$ cat config.mk
export PLATFORM = ihp-sg13g2
export DESIGN_NAME = udp_tx_arbiter
export DESIGN_NICKNAME = d
export VERILOG_FILES = /design/src/rtl/udp_pkg.sv /design/src/rtl/rr_arbiter.sv /design/src/rtl/udp_tx_arbiter.sv
export SDC_FILE = /design/constraint.sdc
export NUM_CORES = 1
export LEC_CHECK = 0
export BUFFER_PORTS_ARGS = -buffer_cell sg13g2_buf_2
export CORE_ASPECT_RATIO = 0.6
export CORE_MARGIN = 20
export CORE_UTILIZATION = 27
export DETAILED_ROUTE_END_ITERATION = 10
export HOLD_SLACK_MARGIN = 0.05
export SLEW_MARGIN = 20
export SYNTH_ARGS = -nofsm -noshare
export SYNTH_HDL_FRONTEND = slang
export SYNTH_SLANG_ARGS = --single-unit
$ cat constraint.sdc
create_clock -name clk50m -period 2.6 [get_ports clk50m]
set_input_delay 0.39 -clock clk50m [delete_from_list [all_inputs] [get_ports clk50m]]
set_output_delay 0.39 -clock clk50m [all_outputs]
set_load 0.01 [all_outputs]
$ cat src/rtl/udp_pkg.sv
`default_nettype none
// ------------------------------------------------------------------
// udp_pkg: shared TX/RX arbitration types and round-robin helper
// Rev 1.0
// ------------------------------------------------------------------
package udp_pkg;

  localparam int IP_W    = 32;
  localparam int PORT_W  = 16;
  localparam int MAX_REQ = 8;
  localparam int IDX_W   = 3;

  typedef enum logic [2:0] {
    IDLE     = 3'd0,
    WAIT_RDY = 3'd1,
    SEND     = 3'd2,
    START    = 3'd3,
    DONE     = 3'd4
  } tx_state_e;

  typedef struct packed {
    logic             valid;
    logic [IDX_W-1:0] idx;
  } rr_pick_t;

  // Scanning from the farthest candidate back to the nearest lets the
  // nearest eligible index after last_grant overwrite all others.
  function automatic rr_pick_t rr_pick(input logic [MAX_REQ-1:0] eligible,
                                       input logic [IDX_W-1:0]   last_grant,
                                       input int                 num_req);
    rr_pick_t         r;
    int               cand;
    logic [IDX_W-1:0] cand_idx;
    r = '0;
    for (int k = MAX_REQ; k >= 1; k--) begin
      if (k <= num_req) begin
        cand     = (int'(last_grant) + k) % num_req;
        cand_idx = IDX_W'(cand);
        if (eligible[cand_idx]) begin
          r.valid = 1'b1;
          r.idx   = cand_idx;
        end
      end
    end
    return r;
  endfunction

endpackage
`default_nettype wire

$ cat src/rtl/rr_arbiter.sv
`default_nettype none
// ------------------------------------------------------------------
// rr_arbiter: pure round-robin picker, shared by TX and RX dispatch
// Rev 1.0
// ------------------------------------------------------------------
module rr_arbiter
  import udp_pkg::*;
#(
  parameter int NUM_REQ = 2
) (
  input  logic [NUM_REQ-1:0] eligible,
  input  logic [IDX_W-1:0]   last_grant,
  output logic               grant_valid,
  output logic [IDX_W-1:0]   grant_idx
);

  logic [MAX_REQ-1:0] w_eligible_ext;
  rr_pick_t           w_pick;

  assign w_eligible_ext = MAX_REQ'(eligible);
  assign w_pick         = rr_pick(w_eligible_ext, last_grant, NUM_REQ);
  assign grant_valid    = w_pick.valid;
  assign grant_idx      = w_pick.idx;

endmodule
`default_nettype wire

$ cat src/rtl/udp_tx_arbiter.sv
`default_nettype none
// ------------------------------------------------------------------
// udp_tx_arbiter: round-robin sharing of the udp core TX path
// Rev 1.0
// ------------------------------------------------------------------
module udp_tx_arbiter
  import udp_pkg::*;
#(
  parameter int          NUM_REQ       = 2,
  parameter int          PAYLOAD_BYTES = 10,
  parameter logic [31:0] TIMEOUT       = 32'd5000000
) (
  input  logic                               clk50m,
  input  logic                               ready,
  input  logic [NUM_REQ-1:0]                 req_valid,
  input  logic [IP_W*NUM_REQ-1:0]            req_ip,
  input  logic [PORT_W*NUM_REQ-1:0]          req_port,
  input  logic [8*PAYLOAD_BYTES*NUM_REQ-1:0] req_data,
  output logic [NUM_REQ-1:0]                 req_done,
  output logic [NUM_REQ-1:0]                 req_err,
  output logic                               busy,
  output logic [IP_W-1:0]                    tx_ip_o,
  output logic [PORT_W-1:0]                  tx_dst_port_o,
  output logic                               tx_req_o,
  output logic [7:0]                         tx_data_o,
  output logic                               tx_data_av_o,
  input  logic                               tx_req_rdy_i,
  input  logic                               tx_data_rdy_i
);

  localparam int         PL_W      = 8 * PAYLOAD_BYTES;
  localparam logic [7:0] LAST_BYTE = 8'(PAYLOAD_BYTES - 1);

  tx_state_e          r_state;
  logic [IDX_W-1:0]   r_last_grant;
  logic [IDX_W-1:0]   r_grant;
  logic [PL_W-1:0]    r_shift;
  logic [7:0]         r_byte_cnt;
  logic [31:0]        r_wait;

  logic [NUM_REQ-1:0] w_eligible;
  logic               w_grant_valid;
  logic [IDX_W-1:0]   w_grant_idx;
  logic [IP_W-1:0]    w_ip_sel;
  logic [PORT_W-1:0]  w_port_sel;
  logic [PL_W-1:0]    w_data_sel;
  logic [NUM_REQ-1:0] w_grant_onehot;
  logic [PL_W-1:0]    w_shift_next;

  // Masking the pulse outputs keeps a just-acknowledged requester from
  // winning again before it has had a chance to drop valid.
  assign w_eligible   = req_valid & ~req_done & ~req_err;
  assign w_shift_next = r_shift << 8;
  assign busy         = (r_state != IDLE);

  rr_arbiter #(
    .NUM_REQ (NUM_REQ)
  ) u_rr (
    .eligible    (w_eligible),
    .last_grant  (r_last_grant),
    .grant_valid (w_grant_valid),
    .grant_idx   (w_grant_idx)
  );

  always_comb begin
    w_ip_sel       = '0;
    w_port_sel     = '0;
    w_data_sel     = '0;
    w_grant_onehot = '0;
    for (int i = 0; i < NUM_REQ; i++) begin
      if (w_grant_idx == IDX_W'(i)) begin
        w_ip_sel   = req_ip[i*IP_W +: IP_W];
        w_port_sel = req_port[i*PORT_W +: PORT_W];
        w_data_sel = req_data[i*PL_W +: PL_W];
      end
      w_grant_onehot[i] = (r_grant == IDX_W'(i));
    end
  end

  always_ff @(posedge clk50m or negedge ready) begin
    if (!ready) begin
      r_state       <= IDLE;
      r_last_grant  <= IDX_W'(NUM_REQ - 1);
      r_grant       <= '0;
      r_shift       <= '0;
      r_byte_cnt    <= '0;
      r_wait        <= '0;
      req_done      <= '0;
      req_err       <= '0;
      tx_ip_o       <= '0;
      tx_dst_port_o <= '0;
      tx_req_o      <= 1'b0;
      tx_data_o     <= '0;
      tx_data_av_o  <= 1'b0;
    end else begin
      req_done <= '0;
      req_err  <= '0;
      case (r_state)
        IDLE: begin
          if (w_grant_valid) begin
            tx_ip_o       <= w_ip_sel;
            tx_dst_port_o <= w_port_sel;
            r_shift       <= w_data_sel;
            r_grant       <= w_grant_idx;
            r_byte_cnt    <= '0;
            r_wait        <= '0;
            r_state       <= WAIT_RDY;
          end
        end
        WAIT_RDY: begin
          if (tx_req_rdy_i) begin
            tx_data_o    <= r_shift[PL_W-1 -: 8];
            tx_data_av_o <= 1'b1;
            r_state      <= SEND;
          end else if (r_wait == TIMEOUT - 32'd1) begin
            tx_data_av_o <= 1'b0;
            tx_req_o     <= 1'b0;
            req_err      <= w_grant_onehot;
            r_last_grant <= r_grant;
            r_state      <= IDLE;
          end else begin
            r_wait <= r_wait + 32'd1;
          end
        end
        SEND: begin
          if (tx_data_av_o && tx_data_rdy_i) begin
            r_shift    <= w_shift_next;
            r_byte_cnt <= r_byte_cnt + 8'd1;
            if (r_byte_cnt == LAST_BYTE) begin
              tx_data_av_o <= 1'b0;
              r_wait       <= '0;
              r_state      <= START;
            end else begin
              tx_data_o <= w_shift_next[PL_W-1 -: 8];
            end
          end
        end
        START: begin
          if (tx_req_rdy_i) begin
            tx_req_o <= 1'b1;
            r_state  <= DONE;
          end else if (r_wait == TIMEOUT - 32'd1) begin
            tx_data_av_o <= 1'b0;
            tx_req_o     <= 1'b0;
            req_err      <= w_grant_onehot;
            r_last_grant <= r_grant;
            r_state      <= IDLE;
          end else begin
            r_wait <= r_wait + 32'd1;
          end
        end
        DONE: begin
          tx_req_o     <= 1'b0;
          req_done     <= w_grant_onehot;
          r_last_grant <= r_grant;
          r_state      <= IDLE;
        end
        default: r_state <= IDLE;
      endcase
    end
  end

endmodule
`default_nettype wire

# == Word-level counts from Yosys, hierarchy flattened ==
# Cells that the tools add are included.
# word_totals
wordCells,115
out_inout_bits,63
in_bits,262
ff_bits,189
# op_classes
n_bitwise,6
muxes,52
n_addsub,4
order_cmp,2
n_eq_ne,18
reduce_logical,20
# op_table
cell,n
80-bit 2-to-1 mux,4
32-bit 2-to-1 mux,7
80-bit case mux with 2 select lines,1
32-bit case mux with 3 select lines,1
8-bit 2-to-1 mux,5
"32-bit by 1-bit adder with 32-bit output, second input constant",1
"32-bit by 23-bit equality test with 1-bit output, second input constant",1
16-bit 2-to-1 mux,2
8-bit case mux with 2 select lines,2
3-bit 2-to-1 mux,6
"2-bit != test, second input constant",8
1-bit 2-to-1 mux,12
3-bit case mux with 4 select lines,1
3-bit nonzero test,4
"3-bit by 1-bit equality test with 1-bit output, second input constant",3
3-bit zero test,3
3-bit AND reduction,3
"8-bit by 1-bit adder with 8-bit output, second input constant",1
"8-bit by 4-bit equality test with 1-bit output, second input constant",1
"3-bit by 4-bit < comparator with 1-bit output, second input constant",2
2-bit 2-to-1 mux,4
4-bit 2-to-1 mux,2
4-bit AND reduction,2
"3-bit by 2-bit equality test with 1-bit output, second input constant",2
14 further kinds,24

# == Logic depth before layout (Yosys ltp) ==
# Gate-level depths: netlist (run 1).
# depth
word_depth,12
mapped_depth,10
mapped_depth_nobuf,7

# == By module ==
# A second synthesis (run 1) with hierarchy kept.
# hier_totals
cells_unflattened,1058
area_unflattened_um2,17408.2
# modules_own_cells
module,cells_each,seq_area_each_um2,area_per_inst_um2,n_inst
udp_tx_arbiter,1052,9356.9,17362.9,1
rr_arbiter,6,0.0,45.4,1

# == Worst setup path after synthesis (run 1) ==
# OpenSTA, ideal clock, no wires.
# synth_timing
path_kind,input-to-reg
start,input port req_valid[1]
end,register tx_dst_port_o[0]
n_path_buf,4
slack_ns,1.097
t_arrival_ns,1.381
setup_time_ns,0.122
stages,8
required_time_ns,2.478
path_cell_list,nor2b_1 and3_1 buf_1 buf_4 buf_4 buf_2 mux2_1 mux2_1
# synth_between
elab_chain_cells,9
word_cells_on_any_way,13
cone_classes,eq/ne (1); mux (8); bitwise (2); reduce/logical (2)
# synth_rtl
item,line_no,source
"start, declared",udp_tx_arbiter.sv:15,"input logic [NUM_REQ-1:0] req_valid,"
2-bit bitwise AND (*) (2 in series),udp_tx_arbiter.sv:52,assign w_eligible = req_valid & ~req_done & ~req_err;
1-bit binary-select mux with 2-bit select,udp_pkg.sv:39,if (eligible[cand_idx]) begin
1-bit 2-to-1 mux (implied by the code),udp_pkg.sv:39,
4-bit 2-to-1 mux,udp_pkg.sv:39,
4-bit 2-to-1 mux (*),udp_pkg.sv:39,
3-bit zero test,udp_tx_arbiter.sv:71,if (w_grant_idx == IDX_W'(i)) begin
16-bit 2-to-1 mux (2 in series),udp_tx_arbiter.sv:71,
"end signal, assigned",udp_tx_arbiter.sv:102,tx_dst_port_o <= w_port_sel;
"end, declared",udp_tx_arbiter.sv:23,"output logic [PORT_W-1:0] tx_dst_port_o,"
# Every way passes the cells marked *; elsewhere a longest branch is shown, timed or not. The select of a mux whose other input is x is not followed.
# A chain may end at the register's enable or synchronous reset.

# == Final worst setup path (run 1) ==
# layout_timing
start,register r_wait[6]
end,register r_wait[9]
# layout_between
elab_chain_cells,4
word_cells_on_any_way,7
cone_classes,add/sub (1); eq/ne (2); mux (3); reduce/logical (1)
# layout_rtl
item,line_no,source
"start, declared",udp_tx_arbiter.sv:39,logic [31:0] r_wait;
"start signal, assigned",udp_tx_arbiter.sv:122,r_wait <= r_wait + 32'd1;
"start signal, assigned",udp_tx_arbiter.sv:149,r_wait <= r_wait + 32'd1;
32-bit by 1-bit adder with 32-bit output,"udp_tx_arbiter.sv:122, udp_tx_arbiter.sv:149",
32-bit 2-to-1 mux,"udp_tx_arbiter.sv:115, udp_tx_arbiter.sv:142",
32-bit 2-to-1 mux,udp_tx_arbiter.sv:111,if (tx_req_rdy_i) begin
32-bit case mux with 3 select lines,udp_tx_arbiter.sv:98,case (r_state)
# Parallel ways exist; a longest one is shown, timed or not. The select of a mux whose other input is x is not followed.

==> impl_metrics.toml, run 1 <==
[sta]
drv_fanout = 1
hold_violations = 0
fin_crit_ps = 1815
worst_pin_slew_ps = 402.4
slew_violations = 0
min_period_over_period = 0.6981
slew_headroom = 0.8395
fin_tns_setup_ps = 0
fin_skew_ps = 8.622
final-setup-viol-count = 0
max_clock_freq_mhz = 551.0
rsz0062_at_grt = "no"
worst_slack_ps = 785.0
whs_ps = 277.7

[worst_hold_path]
hp-class = "register to register"

[power_and_ir_drop]
switching_share = 0.2402
power.leakage_nw = 2917
p_int_mw = 10.07
share_seq_of_total_power = 0.449
power.density_nw_per_um2 = 553.7
combPwrFrac = 0.263
clock_power_share = 0.288
switchingPower_mw = 3.186
vdd_drop_max_mv = 21.08

[clocking]
cts_tree = "built"
clock-root-buffer = "buf_16"
clockBufferDepth = 3
worstSkewPairLatency_ps = 290
hold_buffers = 0
cts.clk_slew.worst_paths_ps = 20
post-cts-setup-buffers = 0
cts.sinks = 187
numCtsBuffers = 49
cts_resized = 0
ctsHtreeMaxLevel = 5

[drt]
vias_per_cell = 6.002
vias = 8385
metal4_length_um = 418
firstDrtPassIters = 4
drt_iter0_markers = 311
final_antenna_net_count = 0
wl_per_cell_um = 32.07
drc = 0
drt-metal2-wl_um = 25280
wl_metal3_um = 19100
wl_um = 44800

[layout]
area_delta_synth_final_pct = 28.54
multiInputGateArea_um2 = 8506
layout.cells.non_filler = 1397
mostFrequentLayoutCells = "330 x buf_2, 240 x mux2_1, 187 x dfrbpq_1"
nets = 1656
drive_gt1_frac = 0.2870
regArea_um2 = 9161
mostFrequentLayoutCell = "buf_2"
diodes = 0
utilization = 0.3528
fillers = 4302

[place]
dpl.cell_count = 1343
pre_cts_ws_ps = 639.9
dp_hpwl_um = 37020
place_congestion = 0.5439
io_buffers = 324

[worst_setup_path]
path_class = "register to register"
end_kind = "register"
crit_chain = "nor4_2 > nand4_1 > or4_1 > nand3_1 > buf_1 > inv_4 > and2_1 > o21ai_1"
cp.arrival_ps = 1980
critPathMaxFanout = 8
cp_data_required_time_ps = 2760
start_kind = "register"
cp_slowest_cell = "or4_1"
crit_path_max_incr_delay_ps = 380

[yosys]
synth_top_flop_cell = "dfrbpq_1"
yosysSeqAreaShare = 0.4916
ys_ff_latch = 187
syn_nets = 1235
synth.avg_cell_area_um2 = 19.15
yosysWarnings = 1
syn_inst = 973
syn_area_um2 = 18640
ys_types = 41

[die]
coreArea_um2 = 67890
start_util = 0.2745
dieWidth_um = 379.2
row_count = 53
well_tap_count = 0
die-height_um = 243.5
dieArea_um2 = 92330
ios = 325

[grt]
track_usage = 0.06243
grt.overflow.total = 0
antenna_found_initial = 0
first_global_vias = 9238
grt_pass1_wl_um = 66900
grt_max_degree = 17

[run]
maxCapViolations = 0

[outcome]
status = "complete, but fails checks"
violations = "max-fanout violations"
==> final cells by class <==
type,instances,share of cell area
clock inverters,5,0.001136
clock buffers,49,0.09279
multi-input cells,685,0.3551
inverters,23,0.005454
repair buffers,448,0.1631
flip-flops and latches,187,0.3824
==> sequential cells by signal, summed over array words and instances, names as in the netlist, 2 cells and up <==
register and count:
r_byte_cnt 8, req_done 2, r_state 3, req_err 2
r_wait 32, tx_ip_o 32, tx_data_o 8, tx_dst_port_o 16
r_shift 80
==> through the flow <==
step / power [mW] / cell area, um2
floorplan: 8.308 / 18640
CTS: 13.39 / 23950
global route: 13.93 / 23950
finish: 13.26 / 23950
detailed placement: 9.530 / 21700
global placement: 9.453 / 21690
==> synthesized netlist by cell type, types with 2 or more instances <==
| cell type | n | area share |
|---|---|---|
| nor4_2 | 3 | 0.0035 |
| nand2b_1 | 15 | 0.0073 |
| a22oi_1 | 36 | 0.021 |
| and2_1 | 20 | 0.0097 |
| xnor2_1 | 3 | 0.0023 |
| mux2_1 | 240 | 0.23 |
| nand3_1 | 27 | 0.013 |
| or4_1 | 2 | 0.0016 |
| nor3_2 | 3 | 0.0026 |
| buf_1 | 23 | 0.0090 |
| nor3_1 | 10 | 0.0049 |
| nand3b_1 | 3 | 0.0020 |
| buf_2 | 39 | 0.019 |
| nor2b_1 | 6 | 0.0029 |
| a21oi_1 | 34 | 0.017 |
| nor2_1 | 32 | 0.012 |
| a21o_1 | 11 | 0.0075 |
| and4_1 | 7 | 0.0055 |
| and3_1 | 5 | 0.0034 |
| buf_4 | 9 | 0.0070 |
| nor4_1 | 4 | 0.0023 |
| nor2_2 | 2 | 0.0012 |
| o21ai_1 | 71 | 0.035 |
| buf_8 | 6 | 0.0076 |
| nand4_1 | 17 | 0.0099 |
| dfrbpq_1 | 187 | 0.49 |
| nand2_1 | 115 | 0.045 |
| xor2_1 | 3 | 0.0023 |
| nand2_2 | 2 | 0.0012 |
| inv_1 | 22 | 0.0064 |
| a21oi_2 | 2 | 0.0016 |
| a221oi_1 | 3 | 0.0023 |
| or3_1 | 3 | 0.0020 |
==> power groups by stage <==
stage | combinational [mW] | clock [mW] | sequential (mW)
4_1_cts | 3.54 | 3.87 | 5.97
2_1_floorplan | 2.40 | 0 | 5.91
6_report | 3.49 | 3.82 | 5.96
5_1_grt | 3.87 | 4.00 | 6.06
3_3_place_gp | 3.47 | 0 | 5.98
3_5_place_dp | 3.54 | 0 | 5.99
==> worst paths after layout <==
path                       slack, ps           to         from  cells past startpoint
max                              780    r_wait[9]    r_wait[6]                      8
min                              280  r_shift[79]  r_shift[79]                      2
max reg2reg                      780    r_wait[9]    r_wait[6]                      8
min reg2reg                      280  r_shift[79]  r_shift[79]                      2
max in group asynchronous       1440  tx_ip_o[31]        ready                      5
min in group asynchronous        480    r_wait[4]        ready                      2
==> layer usage <==
layer	global-route usage	part of all wire
Metal2	0.1535	0.56
Metal4	0	0.0093
Metal3	0.1017	0.43
Metal5	0	0.000045
==> cell families (layout without fill, tap and decap cells) <==
| kind of cell | count (synthesis) | after routing | share of synthesized area |
|---|---|---|---|
| AO/OA/AOI/OAI | 158 | 158 | 0.08425 |
| XOR/XNOR | 6 | 6 | 0.004674 |
| buffers and inverters | 101 | 525 | 0.05199 |
| flip-flops | 187 | 187 | 0.4916 |
| multiplexers | 240 | 240 | 0.2337 |
| AND/OR/NAND/NOR | 281 | 281 | 0.1338 |
==> critical path: cells and delay by family (launching register included) <==
| family | cells | cell delay (ps) |
|---|---|---|
| and+or+nand+nor | 5 | 1050 |
| buffers and inverters | 2 | 300 |
| DFF | 1 | 250 |
| AOI/OAI and AO/OA | 1 | 80 |
No activity file was read; power rests on OpenSTA's default activity.
==> run 2, diff against run 1 <==
clock period = 1.9 ns   (was 2.6 ns; I/O delays follow)
==> run 2 against run 1 <==
  * The flow still finishes with violations (max-fanout violations)
  * Clock power rose by 37%
  * Clock skew grew 5.5 ps
  * Non-clock buffer count is 5 higher
  * Sequential share of layout area down 0.24 points
  * Critical path depth up 1
  * Utilization is 0.23 points higher
  * Sequential power is 37% higher
  * Global-route usage barely moved
  * Sequential cell count unchanged
  * Fmax increased by 12%
  * Wire length up 1.8%
  * Cell count up 0.36%
  * Highest routed layer unchanged
==> impl_metrics.toml, run 2 (same netlist as run 1, synthesis figures left out) <==
[clocking]
cts.sinks = 187
worstSkewPairLatency_ps = 290
numCtsBuffers = 49
cts_resized = 0
hold_buffers = 0
ctsHtreeMaxLevel = 5
clockBufferDepth = 3
cts_tree = "built"
cts.clk_slew.worst_paths_ps = 20
post-cts-setup-buffers = 0
clock-root-buffer = "buf_16"

[drt]
firstDrtPassIters = 4
drc = 0
wl_um = 45590
wl_per_cell_um = 32.52
vias = 8541
final_antenna_net_count = 0
vias_per_cell = 6.092
drt_iter0_markers = 385

[layout]
mostFrequentLayoutCell = "buf_2"
largest_register = "r_shift"
diodes = 0
largest_reg_flops = 80
mostFrequentLayoutCells = "342 x buf_2, 240 x mux2_1, 187 x dfrbpq_1"
area_delta_synth_final_pct = 29.36
drive_gt1_frac = 0.2996
top_regs = "r_shift (80), r_wait (32), tx_ip_o (32)"
nets = 1661
layout.cells.non_filler = 1402

[power_and_ir_drop]
vdd_drop_max_mv = 22.43
power.density_nw_per_um2 = 758.4
power.leakage_nw = 2917

[grt]
antenna_found_initial = 0
grt_max_degree = 17
grt.overflow.total = 0
grt_pass1_wl_um = 67350
first_global_vias = 9171
track_usage = 0.06274

[sta]
slew_headroom = 0.8743
min_period_over_period = 0.8554
slew_violations = 0
worst_pin_slew_ps = 315.2
hold_violations = 0
fin_skew_ps = 14.15
rsz0062_at_grt = "no"
drv_fanout = 1
fin_crit_ps = 1625
final-setup-viol-count = 0
worst_slack_ps = 274.8
max_clock_freq_mhz = 615.3
fin_tns_setup_ps = 0

[place]
pre_cts_ws_ps = 247.1
io_buffers = 324
dp_hpwl_um = 37230
place_congestion = 0.5509
dpl.cell_count = 1348

[worst_setup_path]
timing.rr.end = "r_wait[3]"
rrSetupSlack_ps = 270
reg2regPathDepth = 9
path_class = "register to register"
critPathMaxFanout = 8
start_kind = "register"
regToRegStartpoint = "r_state[0]"
cp_data_required_time_ps = 2050
end_kind = "register"
cp.arrival_ps = 1770

[run]
maxCapViolations = 0

[die]
dieArea_um2 = 92330
ios = 325
coreArea_um2 = 67890
dieWidth_um = 379.2
start_util = 0.2745
die-height_um = 243.5
well_tap_count = 0
row_count = 53

[worst_hold_path]
hold_depth = 3
hold_path.startpoint = "req_ip[44]"
hp-class = "input pin to register"
min_to = "tx_ip_o[12]"

[outcome]
violations = "max-fanout violations"
status = "complete, but fails checks"
## run 2: changes by cell type in the layout (fill, tap and decap cells not counted)
cell,before,now
buf_4,1,3
buf_1,114,100
buf_8,3,8
buf_2,330,342
## run 2: routing by layer
layer   wire length (um)  global-route usage  up-vias  share of wire
Metal5                10                   0        -        0.00022
Metal4               696                   0        2          0.015
Metal3             19370              0.1020      142           0.42
Metal2             25520              0.1545     3939           0.56
Metal1                 -                   -     4458              -
## run 2: how the worst max path moves through the flow
stage                 startpoint          endpoint  slack [ps]  cells after the start
floorplan           req_valid[1]  tx_dst_port_o[0]         500                      8
global placement    req_valid[1]       r_shift[16]         280                     10
detailed placement  req_valid[1]       r_shift[73]         250                      9
CTS                   r_state[0]         r_wait[3]         210                      9
global route          r_state[0]         r_wait[3]          80                      9
finish                r_state[0]         r_wait[3]         270                      9
## run 2: stage by stage
stage | util | power [mW] | hold slack, ps | area, um2
floorplan | - | 11.37 | 257.3 | 18640
global placement | 0.3220 | 13.03 | 271.1 | 21860
detailed placement | 0.3220 | 13.14 | 277.1 | 21860
CTS | 0.3551 | 18.42 | 208.0 | 24110
global route | 0.3551 | 19.15 | 229.5 | 24110
finish | 0.3551 | 18.28 | 270.2 | 24110
## run 2: report_power, final
part	switching, mW	total [mW]	internal [mW]
clock network	1.47	5.22	3.74
logic	2.31	4.89	2.58
registers	0.608	8.17	7.56
total	4.40	18.3	13.9
## run 2: area by class of cell
class                   instances  area [um2]
flip-flops and latches        187        9161
fillers                      4249       43780
multi-input cells             685        8506
repair buffers                453        4061
inverters                      23       130.6
clock buffers                  49        2223
clock inverters                 5       27.22
## run 2: worst max-delay path: stages (launching register included)
cell and delay [ps]:
dfrbpq_1 270, buf_2 160, nor2b_1 150, nand4_1 110, or4_1 200, buf_1 120, buf_1 160, nand3_1 90
mux2_1 170, o21ai_1 40
==> run 3, diff against run 2 <==
CELL_PAD_IN_SITES_DETAIL_PLACEMENT = 0   (was default)
CELL_PAD_IN_SITES_GLOBAL_PLACEMENT = 1   (was default)
PLACE_DENSITY_LB_ADDON = 0.1   (was default)
==> run 3 against run 2 <==
  * The run still ends with max-fanout violations unresolved
  * Cell count increased by 0.71%
  * Sequential share of layout area decreased by 0.091 points
  * Worst hold slack got worse by 4.1 ps
  * Wire length increased by 6.6%
  * Fmax decreased by 0.91%
  * Non-clock buffer count increased by 10
  * Count of clock-buffer cells in the layout unchanged
  * Power increased by 0.11%
  * Die area unchanged
  * Critical endpoint unchanged
==> impl_metrics.toml, run 3 (same netlist as run 1, synthesis figures left out) <==
[layout]
top_regs = "r_shift (80), r_wait (32), tx_ip_o (32)"
layout.cells.non_filler = 1412
mostFrequentLayoutCells = "347 x buf_2, 240 x mux2_1, 187 x dfrbpq_1"
nets = 1671
drive_gt1_frac = 0.2996
largest_reg_flops = 80
mostFrequentLayoutCell = "buf_2"
largest_register = "r_shift"
regArea_um2 = 9161
fillers = 4358
diodes = 0
multiInputGateArea_um2 = 8506
area_delta_synth_final_pct = 29.68

[sta]
min_period_over_period = 0.8632
fin_skew_ps = 7.800
drv_fanout = 1
fin_tns_setup_ps = 0
slew_headroom = 0.8338
slew_violations = 0
fin_crit_ps = 1640
worst_pin_slew_ps = 416.6
max_clock_freq_mhz = 609.7
hold_violations = 0
rsz0062_at_grt = "no"
final-setup-viol-count = 0

[clocking]
numCtsBuffers = 49
cts.sinks = 187
clockBufferDepth = 3
post-cts-setup-buffers = 0
clock-root-buffer = "buf_16"
worstSkewPairLatency_ps = 300
ctsHtreeMaxLevel = 5
hold_buffers = 0
cts_tree = "built"
cts_resized = 0
cts.clk_slew.worst_paths_ps = 20

[worst_setup_path]
regToRegStartpoint = "r_wait[30]"
crit_path_end = "r_wait[3]"
start_kind = "register"
cp.arrival_ps = 1800
rrSetupSlack_ps = 260
cp_data_required_time_ps = 2060
critPathMaxFanout = 6
startpoint = "r_wait[30]"
reg2regPathDepth = 8
path_class = "register to register"
timing.rr.end = "r_wait[3]"
end_kind = "register"

[drt]
drt_iter0_markers = 265
wl_per_cell_um = 34.41
wl_um = 48590
vias_per_cell = 5.904
final_antenna_net_count = 0
drc = 0
firstDrtPassIters = 4
vias = 8336

[die]
coreArea_um2 = 67890
start_util = 0.2745
dieArea_um2 = 92330
well_tap_count = 0
ios = 325
die-height_um = 243.5
row_count = 53
dieWidth_um = 379.2

[run]
maxCapViolations = 0

[grt]
first_global_vias = 9674
grt.overflow.total = 0
antenna_found_initial = 0
grt_max_degree = 17
grt_pass1_wl_um = 71020
track_usage = 0.06819

[outcome]
status = "complete, but fails checks"
violations = "max-fanout violations"

[power_and_ir_drop]
power.density_nw_per_um2 = 757.4
power.leakage_nw = 2895
vdd_drop_max_mv = 11.75

[place]
io_buffers = 324
place_congestion = 0.5527
dpl.cell_count = 1358
dp_hpwl_um = 40320

[worst_hold_path]
hp-class = "input pin to register"
-- run 3: changes by cell type in the layout (fill, tap and decap cells not counted) --
cell	previous run	this run
buf_2	342	347
buf_8	8	7
buf_1	100	107
buf_4	3	2
-- run 3: critical path, stage by stage (launching register included) --
cell and delay, ps:
dfrbpq_1 230, nor4_1 350, nand4_1 170, or4_1 190, buf_1 140, buf_1 140, nand3_1 70, mux2_1 160
o21ai_1 30
-- run 3: metrics by stage --
| stage | cell area, um2 | hold WS, ps | total power, mW | utilization | setup WS, ps |
|---|---|---|---|---|---|
| after floorplan | 18640 | 257.3 | 11.37 | - | 502.3 |
| after global placement | 21920 | 271.7 | 13.29 | 0.3228 | 269.9 |
| after detailed placement | 21920 | 276.2 | 13.27 | 0.3228 | 269.6 |
| after CTS | 24170 | 205.8 | 18.53 | 0.3560 | 249.3 |
| after global routing | 24170 | 227.7 | 19.27 | 0.3560 | 132.5 |
| final | 24170 | 266.1 | 18.30 | 0.3560 | 259.9 |
-- run 3: final cells by class --
type,instances,area share
repair buffers,463,0.1704
clock buffers,49,0.09197
inverters,23,0.005406
multi-input cells,685,0.3520
flip-flops and latches,187,0.3791
clock inverters,5,0.001126
-- run 3: worst min path at each step --
stage | startpoint | to | slack (ps) | cells past startpoint
2_1_floorplan | r_grant[0] | req_done[0] | 260 | 1
5_1_grt | req_port[19] | tx_dst_port_o[3] | 230 | 3
3_5_place_dp | r_grant[0] | req_done[0] | 280 | 1
3_3_place_gp | r_shift[73] | r_shift[73] | 270 | 2
4_1_cts | req_ip[50] | tx_ip_o[18] | 210 | 3
6_report | req_ip[50] | tx_ip_o[18] | 270 | 3
-- run 3: power by group --
part | internal [mW] | switching (mW)
registers | 7.56 | 0.600
clock network | 3.74 | 1.46
logic | 2.57 | 2.36
total | 13.9 | 4.43
-- run 3: layer usage --
| metal | vias up | part of all wire | routed length [um] | GRT usage |
|---|---|---|---|---|
| Metal4 | 0 | 0.0085 | 413 | 0 |
| Metal1 | 4483 | - | - | - |
| Metal3 | 33 | 0.49 | 23660 | 0.1242 |
| Metal5 | - | 0 | 0 | 0 |
| Metal2 | 3820 | 0.50 | 24510 | 0.1508 |
